--- src/rtl/anim_step_timer.sv ---
// Step pacing for the LED-bar fill/drain animation: phase FSM, step strobes, step index and blink.
// Optional blink counter for clk_out enabled by defining ANIM_STEP_TIMER_BLINK_EN.
module anim_step_timer #(
  parameter int UP_DIV    = 12,
  parameter int DOWN_DIV  = 2300,
  parameter int BLINK_DIV = 4,
  parameter int STEPS     = 8
) (
  input  logic                     clk,
  input  logic                     rst,
  input  logic                     start_up,
  input  logic                     down,
  output logic                     ready,
  output logic                     ready_d,
  output logic                     clk_out,
  output logic [1:0]               phase,
  output logic [$clog2(STEPS)-1:0] step,
  output logic                     done
);

  localparam int DIV_MAX = (UP_DIV > DOWN_DIV) ? UP_DIV : DOWN_DIV;
  localparam int DW      = $clog2(DIV_MAX);
  localparam int SW      = $clog2(STEPS);

  localparam logic [DW-1:0] UP_LAST   = DW'(UP_DIV - 1);
  localparam logic [DW-1:0] DOWN_LAST = DW'(DOWN_DIV - 1);
  localparam logic [SW-1:0] STEP_LAST = SW'(STEPS - 1);

  typedef enum logic [1:0] {
    S_IDLE = 2'b00,
    S_UP   = 2'b01,
    S_DOWN = 2'b10
  } state_t;

  state_t          state_reg;
  state_t          state_next;
  logic [DW-1:0]   div_cnt_reg;
  logic            state_change;
  logic            up_strobe;
  logic            down_strobe;

`ifdef ANIM_STEP_TIMER_BLINK_EN
  localparam int           BW         = (BLINK_DIV > 1) ? $clog2(BLINK_DIV) : 1;
  localparam logic [BW-1:0] BLINK_LAST = BW'(BLINK_DIV - 1);
  logic [BW-1:0]           blink_cnt_reg;
`else
  // An out-of-range BLINK_DIV leaves the LED dark rather than silently solid.
  localparam bit BLINK_OK = (BLINK_DIV >= 1);
`endif

  // Every state obeys the same priority: start_up, then down, else idle.
  always_comb begin
    state_next = S_IDLE;
    if (start_up) begin
      state_next = S_UP;
    end else if (down) begin
      state_next = S_DOWN;
    end
  end

  assign state_change = (state_next != state_reg);

  // Staying in a phase already implies its request is still held.
  assign up_strobe   = (state_reg == S_UP)   && !state_change && (div_cnt_reg == UP_LAST);
  assign down_strobe = (state_reg == S_DOWN) && !state_change && (div_cnt_reg == DOWN_LAST);

  assign phase = state_reg;

  always_ff @(posedge clk or posedge rst) begin
    if (rst) begin
      state_reg   <= S_IDLE;
      div_cnt_reg <= '0;
      ready       <= 1'b0;
      ready_d     <= 1'b0;
      step        <= '0;
      done        <= 1'b0;
      clk_out     <= 1'b0;
`ifdef ANIM_STEP_TIMER_BLINK_EN
      blink_cnt_reg <= '0;
`endif
    end else begin
      state_reg <= state_next;
      ready     <= up_strobe;
      ready_d   <= down_strobe;
      done      <= 1'b0;

      if (state_change || (state_next == S_IDLE) || up_strobe || down_strobe) begin
        div_cnt_reg <= '0;
      end else begin
        div_cnt_reg <= div_cnt_reg + DW'(1);
      end

      if (state_change) begin
        step <= '0;
      end else if (up_strobe || down_strobe) begin
        if (step == STEP_LAST) begin
          step <= '0;
          done <= 1'b1;
        end else begin
          step <= step + SW'(1);
        end
      end

`ifdef ANIM_STEP_TIMER_BLINK_EN
      // Only leaving or entering IDLE resets the blink; UP<->DOWN keeps its phase.
      if (state_next == S_IDLE) begin
        clk_out       <= 1'b0;
        blink_cnt_reg <= '0;
      end else if (state_reg == S_IDLE) begin
        clk_out       <= 1'b1;
        blink_cnt_reg <= '0;
      end else if (blink_cnt_reg == BLINK_LAST) begin
        clk_out       <= ~clk_out;
        blink_cnt_reg <= '0;
      end else begin
        blink_cnt_reg <= blink_cnt_reg + BW'(1);
      end
`else
      clk_out <= (state_next != S_IDLE) && BLINK_OK;
`endif
    end
  end

endmodule
--- config.mk ---
export PLATFORM = ihp-sg13g2
export DESIGN_NAME = anim_step_timer
export DESIGN_NICKNAME = d
export VERILOG_FILES = /design/src/rtl/anim_step_timer.sv
export SDC_FILE = /design/constraint.sdc
export NUM_CORES = 1
export LEC_CHECK = 0
export BUFFER_PORTS_ARGS = -buffer_cell sg13g2_buf_2
export CORE_ASPECT_RATIO = 0.75
export CORE_UTILIZATION = 30
export DETAILED_ROUTE_END_ITERATION = 6
export HOLD_SLACK_MARGIN = 0.05
export PLACE_DENSITY = 0.48
export SLEW_MARGIN = 20
export SYNTH_ARGS = -nofsm -noshare
export SYNTH_HDL_FRONTEND = slang
export SYNTH_SLANG_ARGS = --single-unit
--- constraint.sdc ---
create_clock -name clk -period 1.5 [get_ports clk]
set_input_delay 0.15 -clock clk [delete_from_list [all_inputs] [get_ports clk]]
set_output_delay 0.15 -clock clk [all_outputs]
set_load 0.005 [all_outputs]
==> metrics.yaml, run 1 <==
routing:
  wl_metal2_microns: 1310
  via_count: 666
  ant_nets: 0
  metal3_length_microns: 1350
  drc: 0
  drtIter0Drc: 29
  wl_metal4_microns: 11
  routed_wirelength_microns: 2670
  wl_per_cell_microns: 23.4
  via_per_inst: 5.84
  drt_pass1_iterations: 3
setup_path:
  endpoint_kind: "register"
  critPathKind: "reg2reg"
  crit_path_start: "div_cnt_reg[5]"
  path_delay_family: "simple AND/OR/NAND/NOR gates"
  critical_path_arrival_ns: 1.32
  cp_slowest_cell: "dfrbpq_1"
  worst_setup_path_start_kind: "register"
  rr_startpoint: "div_cnt_reg[5]"
  required_ns: 1.57
  critPathBufInv: 1
  crit_fanout: 7
  path_cells: "nand4_1, or3_1, a21o_2, nand2b_1, buf_1, nor2_1"
  slowest_delay_ns: 0.22
clock_network:
  numCtsBuffers: 5
  clk_latency_ns: 0.19
  cts_resized: 0
  clockBufferDepth: 2
  clock-sinks: 21
  path_clk_slew_ns: 0.04
  cts_setup_buffers: 0
  root_buffer: "buf_4"
  holdBufCountCts: 0
  cts_tree: "built"
  htree_levels: 2
outcome:
  status: "complete, no violations"
job:
  maxCapViolations: 0
placed_design:
  io_buffers: 12
  pre_cts_slack_ns: 0.253
  dp.cells: 106
  dpl.hpwl_microns: 2040
  place_congestion: 0.456
floorplan:
  rows: 16
  initial_core_util_pct: 32.7
  io_pins: 13
  die_height_microns: 101
  taps: 0
  die_x_microns: 122
  core_sq_um: 5250
  die-area_sq_um: 12300
sta:
  finalHoldViolations: 0
  rsz0062_at_grt: "false"
  fanout_violations: 0
  worst_pin_slew_ns: 0.268
  finalSetupViolCount: 0
  period_share_pct: 83.4
  slew_headroom_pct: 89.3
  fmax_mhz: 800
  setup_tns_ns: 0
  slew_violations: 0
  fin_crit_ns: 1.25
  layout_setup_ws_ns: 0.249
  skew_ns: 0.00293
layout:
  utilization_pct: 36.7
  insertedDiodeCount: 0
  final_nets: 117
  largest_reg_flops: 12
  instances_no_fill: 114
  area_growth_pct: 12.4
  drive_above_1_share_pct: 16.7
synth:
  synth_top_area_cell: "dfrbpq_1"
  ys_warn_count: 1
  ys_types: 22
  synthTopCellsByArea: "dfrbpq_1, nor2_1, xnor2_1"
  synth_commonest_cells: "dfrbpq_1, nor2_1, xnor2_1, xor2_1"
  syn_nets: 95
  synthCells: 91
  ys_seq_area_share_pct: 59.9
  synth_most_common_cell: "dfrbpq_1"
  ys_ff_latch: 21
  synth.avg_cell_area_sq_um: 18.9
  yosysTopAreaCellShare_pct: 59.9
  syn_area_sq_um: 1720
  synth_top_flop_cell: "dfrbpq_1"
grt:
  antenna_found_initial: 0
  grt_util_all_layers_pct: 3.41
  grt_max_degree: 9
  grt.overflow.total: 0
  grt_pass1_vias: 766
  grt_pass1_wl_microns: 4330
power_and_ir_drop:
  finalPower_mw: 1.05
  ir_worst_vdd_v: 0.00180
  p_per_area_nw_per_um2: 545
  leakagePower_nw: 212
hold_path:
  worstHoldStart: "start_up"
  worstHoldPathType: "in2reg"
-- placed cells by master, fill, tap and decap left out, types with 3 or more instances in the layout --
cell / count
dfrbpq_1: 21
nor2_1: 16
buf_2: 12
inv_1: 8
xnor2_1: 6
xor2_1: 6
nand2_1: 5
buf_4: 5
nand4_1: 4
or3_1: 4
buf_1: 4
nor4_1: 3
o21ai_1: 3
a21oi_1: 3
-- final timing paths --
path,end,slack (ns),cells past startpoint
worst max-delay path,div_cnt_reg[4],0.25,6
worst min-delay path,phase[0],0.07,1
worst max register to register,div_cnt_reg[4],0.25,6
worst min register to register,done,0.30,2
max in group asynchronous,div_cnt_reg[6],0.90,3
min in group asynchronous,div_cnt_reg[8],0.31,2
-- per-layer routing --
layer | track usage, % | vias up | share of wire (%)
Metal5 | 0 | - | 0
Metal2 | 7.21 | 297 | 49
Metal3 | 6.50 | 2 | 51
Metal1 | - | 367 | -
Metal4 | 0 | 0 | 0.41
-- logic make-up (layout without fill, tap and decap cells) --
logic type / count (synthesis) / in the layout / synth area share (%)
AO/OA/AOI/OAI: 8 / 8 / 4.64
flip-flops: 21 / 21 / 59.9
XOR/XNOR: 12 / 12 / 10.1
AND/OR/NAND/NOR: 44 / 44 / 22.9
buffers and inverters: 6 / 29 / 2.43
-- area by class of cell --
cell class	count	area [sq um]
Fill cell	346	3320
Sequential cell	21	1030
Timing Repair Buffer	16	138
Multi-Input combinational cell	64	648
Clock buffer	5	72.6
Inverter	5	27.2
Clock inverter	3	16.3
-- per-stage QoR --
step	cell area [sq um]	hold slack (ns)
after detailed placement	1840	0.273
after floorplan	1720	0.182
final	1930	0.0740
after global placement	1840	0.271
after global routing	1930	0.0646
after CTS	1930	0.0690
-- worst reg2reg max path: stages, from the launching register on --
cell and delay [ns]:
dfrbpq_1 0.22, nand4_1 0.21, or3_1 0.22, a21o_2 0.17
nand2b_1 0.13, buf_1 0.14, nor2_1 0.05
-- where the power goes --
part           switching [mW]  total (mW)  internal [mW]
clock network           0.125       0.254          0.129
logic                  0.0209      0.0339         0.0130
registers             0.00508       0.765          0.760
total                   0.151        1.05          0.902
Power figures use the tool's default switching activity.
==> run 2, diff against run 1 <==
- ABC_AREA: unset -> 1
- PLACE_DENSITY: 0.48 -> 0.47
- clock period: 1.5 -> 1.3 ns (I/O delays scaled with it)
==> metrics.yaml, run 2 <==
floorplan:
  initial_core_util_pct: 32.2
  die_x_microns: 126
  io_pins: 13
  rows: 17
  core_sq_um: 5830
  die_height_microns: 104
  taps: 0
  die-area_sq_um: 13100
clock_network:
  holdBufCountCts: 1
  clock-sinks: 21
  cts_resized: 0
  cts_tree: "built"
  path_clk_slew_ns: 0.05
  clk_latency_ns: 0.19
  numCtsBuffers: 5
  cts_setup_buffers: 0
  root_buffer: "buf_4"
  clockBufferDepth: 2
  htree_levels: 2
power_and_ir_drop:
  leakagePower_nw: 239
  p_per_area_nw_per_um2: 585
  ir_worst_vdd_v: 0.00556
  finalPower_mw: 1.23
grt:
  antenna_found_initial: 0
  grt_pass1_wl_microns: 4800
  grt.overflow.total: 0
  grt_max_degree: 9
  grt_util_all_layers_pct: 3.48
  grt_pass1_vias: 858
placed_design:
  dpl.hpwl_microns: 2240
  io_buffers: 12
  dpl_cell_area_sq_um: 1990
  place_congestion: 0.495
  dp.cells: 138
setup_path:
  crit_fanout: 7
  required_ns: 1.37
  endpoint_kind: "register"
  worstRegToRegCells: 8
  worst_setup_path_start_kind: "register"
  worst-r2r-setup-slack_ns: 0.15
  critical_path_arrival_ns: 1.22
  rr_startpoint: "div_cnt_reg[4]"
  critPathKind: "reg2reg"
  reg2reg_to: "div_cnt_reg[3]"
  crit_path_start: "div_cnt_reg[4]"
synth:
  ys_types: 16
  synth.avg_cell_area_sq_um: 15.3
  syn_area_sq_um: 1880
  synth_top_area_cell: "dfrbpq_1"
  synth_top_flop_cell: "dfrbpq_1"
  ys_warn_count: 1
  ys_ff_latch: 21
  synthCells: 123
  synth_most_common_cell: "nand2_1"
  syn_nets: 127
  yosysTopAreaCellShare_pct: 54.8
  synthTopCellsByArea: "dfrbpq_1, nand2_1, nor2_1"
  synth_commonest_cells: "nand2_1, dfrbpq_1, nor2_1"
  ys_seq_area_share_pct: 54.8
sta:
  whs_ns: 0.124
  fmax_mhz: 870
  slew_headroom_pct: 90.9
  fin_crit_ns: 1.15
  rsz0062_at_grt: "false"
  slew_violations: 0
  setup_tns_ns: 0
  worst_pin_slew_ns: 0.229
  finalHoldViolations: 0
  period_share_pct: 88.4
  fanout_violations: 0
  finalSetupViolCount: 0
  skew_ns: 0.00467
layout:
  drive_above_1_share_pct: 15.0
  layout_common_cells: "nand2_1, dfrbpq_1, nor2_1"
  final_nets: 150
  final-seq-area_sq_um: 1030
  multiInputGateArea_sq_um: 737
  largest_reg_flops: 12
  instances_no_fill: 147
  final_common_cell: "nand2_1"
  insertedDiodeCount: 0
  area_growth_pct: 11.7
  num-fill-cells: 382
  final_cell_area_sq_um: 2100
hold_path:
  hold_depth: 3
  worstHoldPathType: "in2reg"
  hold_end: "phase[1]"
  worstHoldStart: "down"
routing:
  routed_wirelength_microns: 2830
  drtIter0Drc: 34
  drc: 0
  wl_per_cell_microns: 19.2
  via_count: 784
  via_per_inst: 5.33
  drt_pass1_iterations: 4
  ant_nets: 0
job:
  maxCapViolations: 0
outcome:
  status: "complete, no violations"
==> run 2: cells by family after synthesis <==
kind of cell,count (synthesis),share of synthesized area [%]
simple gates,73,32.0
xor+xnor,5,3.86
buf+inv,17,5.99
compound gates,7,3.38
flops,21,54.8
==> run 2: stage by stage <==
step | util, % | setup WS, ns
4_1_cts | 36.0 | 0.125
3_3_place_gp | 34.2 | 0.135
3_5_place_dp | 34.2 | 0.148
5_1_grt | 36.0 | 0.00120
2_1_floorplan | - | 0.383
6_report | 36.0 | 0.151
==> run 2: final cells by class <==
type | count | share of cell area, %
clock buffers | 5 | 3.46
clock inverters | 3 | 0.779
inverters | 16 | 4.24
flip-flops and latches | 21 | 49.0
multi-input cells | 85 | 35.1
repair buffers | 17 | 7.35
==> run 2: per-layer routing <==
metal	vias to the layer above	GRT usage, %	wire, microns
Metal1	446	-	-
Metal2	338	7.53	1360
Metal3	0	6.48	1470
Metal4	0	0	0
Metal5	-	0	0
==> run 2: power breakdown <==
group          internal [mW]  total (mW)  switching [mW]
combinational         0.0177      0.0479          0.0302
clock                  0.149       0.298           0.149
sequential             0.878       0.882         0.00379
==> run 2: worst max-delay path by stage <==
stage | endpoint | slack, ns | cells after the start
finish | div_cnt_reg[3] | 0.15 | 8
global route | div_cnt_reg[3] | 0.001 | 9
CTS | div_cnt_reg[3] | 0.13 | 8
global placement | div_cnt_reg[7] | 0.13 | 8
floorplan | div_cnt_reg[3] | 0.38 | 8
detailed placement | div_cnt_reg[10] | 0.15 | 8
==> run 2: critical path, stage by stage, from the launching register on <==
cell      delay [ns]
dfrbpq_1        0.22
nand2_1         0.07
nor2_1          0.12
nand2_1         0.07
nor2_1          0.11
o21ai_1         0.13
nand2_2         0.08
buf_1           0.16
nor3_1          0.06
==> run 3, diff against run 2 <==
- ABC_AREA: 1 -> unset
- PLACE_DENSITY: 0.47 -> 0.49
- TNS_END_PERCENT: unset -> 100
- clock period: 1.3 -> 1 ns (I/O delays scaled with it)
==> metrics.yaml, run 3 (synthesized netlist as in run 1, its figures left out) <==
setup_path:
  endpoint_kind: "register"
  critPathKind: "reg2reg"
  worstRegToRegCells: 5
  rr_startpoint: "div_cnt_reg[7]"
  reg2reg_to: "step[1]"
  path_cells: "nand4_1, or3_1, a21o_2, or3_1, a21oi_2"
  required_ns: 1.07
  crit_top_cell: "or3_1"
  crit_path_start: "div_cnt_reg[7]"
  critical_path_arrival_ns: 1.11
  worst_setup_path_start_kind: "register"
  slowest_delay_ns: 0.21
  cp_slowest_cell: "dfrbpq_1"
  crit_fanout: 5
  worst-r2r-setup-slack_ns: -0.04
placed_design:
  place_congestion: 0.471
  dpl_cell_area_sq_um: 2040
  dpl.hpwl_microns: 2120
  io_buffers: 12
outcome:
  status: "complete, but fails checks"
  violations: "negative setup slack"
power_and_ir_drop:
  finalPower_mw: 1.61
  p_per_area_nw_per_um2: 719
  leakagePower_nw: 197
  ir_worst_vdd_v: 0.00474
routing:
  via_count: 772
  wl_metal2_microns: 1410
  metal3_length_microns: 1440
  wl_metal4_microns: 42
  drc: 0
  via_per_inst: 5.48
  routed_wirelength_microns: 2890
  wl_per_cell_microns: 20.5
  ant_nets: 0
  drt_pass1_iterations: 4
  drtIter0Drc: 19
  dr.max_layer_used: "Metal4"
clock_network:
  path_clk_slew_ns: 0.05
  clockBufferDepth: 2
  root_buffer: "buf_4"
  cts_tree: "built"
  numCtsBuffers: 5
  clock-sinks: 21
  clk_latency_ns: 0.19
  htree_levels: 2
layout:
  layout_common_cells: "buf_1, dfrbpq_1, buf_2"
  drive_above_1_share_pct: 29.1
  largest_reg_flops: 12
  num-fill-cells: 329
  area_growth_pct: 30.3
  final_common_cell: "buf_1"
  insertedDiodeCount: 0
  final_nets: 144
  final_cell_area_sq_um: 2240
  utilization_pct: 42.6
sta:
  finalSetupViolCount: 13
  fanout_violations: 0
  skew_ns: 0.00571
  fin_crit_ns: 1.04
  slew_headroom_pct: 91.5
  layout_setup_ws_ns: -0.0372
  slew_violations: 0
  fmax_mhz: 964
  worst_pin_slew_ns: 0.213
  period_share_pct: 104
  rsz0062_at_grt: "true"
  finalHoldViolations: 0
hold_path:
  hold_end: "phase[1]"
  worstHoldPathType: "in2reg"
  hold_depth: 2
  worstHoldStart: "down"
floorplan:
  die_height_microns: 101
  initial_core_util_pct: 32.7
  io_pins: 13
  die_x_microns: 122
  rows: 16
  taps: 0
  die-area_sq_um: 12300
  core_sq_um: 5250
grt:
  grt_max_degree: 9
  grt_pass1_vias: 825
  grt.overflow.total: 0
  grt_pass1_wl_microns: 4570
  antenna_found_initial: 0
  grt_util_all_layers_pct: 3.51
job:
  maxCapViolations: 0
-- run 3: cell count changes in the layout (fill, tap and decap cells not counted), sizes merged, moves of 4 or more --
| cell | delta |
|---|---|
| buf | +26 |
| nor2b | -4 |
| or3 | +4 |
| inv | -11 |
| xor2 | +6 |
| nor3 | -6 |
| nand2 | -19 |
| nand4 | +4 |
| nand3 | -8 |
| nand2b | -4 |
-- run 3: layer usage --
| layer | GRT usage [%] | vias to the layer above |
|---|---|---|
| Metal1 | - | 419 |
| Metal2 | 7.49 | 346 |
| Metal3 | 6.64 | 7 |
| Metal4 | 0 | 0 |
| Metal5 | 0 | - |
-- run 3: area by class of cell --
cell class / instances / area, sq um / share of cell area [%]
Clock buffer: 5 / 72.6 / 3.24
Clock inverter: 3 / 16.3 / 0.729
Inverter: 5 / 27.2 / 1.22
Multi-Input combinational cell: 64 / 720 / 32.2
Sequential cell: 21 / 1030 / 46.1
Timing Repair Buffer: 43 / 370 / 16.5
-- run 3: worst max-delay path: cells and delay by family, from the launching register on --
| family | cells | cell delay, ns |
|---|---|---|
| flip-flops | 1 | 0.21 |
| AND/OR/NAND/NOR | 3 | 0.47 |
| AO/OA/AOI/OAI | 2 | 0.24 |
-- run 3: power by group --
part	internal, mW	switching [mW]
clock network	0.193	0.194
registers	1.14	0.00422
logic	0.0346	0.0424
total	1.37	0.241
-- run 3: how the worst max path moves through the flow --
stage | to | slack, ns | cells after the start
2_1_floorplan | step[2] | 0.003 | 5
3_3_place_gp | div_cnt_reg[10] | -0.11 | 6
3_5_place_dp | step[2] | -0.12 | 5
4_1_cts | step[1] | -0.04 | 5
5_1_grt | step[2] | -0.14 | 5
6_report | step[1] | -0.04 | 5
-- run 3: what timing repair did --
action,4_1_cts,5_1_grt
hold buffers,1,0
endpoints found under the setup margin,15,16
endpoints found under the hold margin,2,0
cloned,0,0
pin swaps,13,4
setup buffers,1,1
resized for setup,10,7
-- run 3: through the flow --
step	instances	hold slack, ns	setup TNS, ns	worst slack [ns]
finish	141	0.0774	-0.324	-0.0372
global placement	130	0.220	-1.27	-0.113
global route	141	0.0664	-1.43	-0.140
detailed placement	130	0.221	-1.21	-0.115
floorplan	91	0.132	0	0.00296
CTS	140	0.0724	-0.303	-0.0411
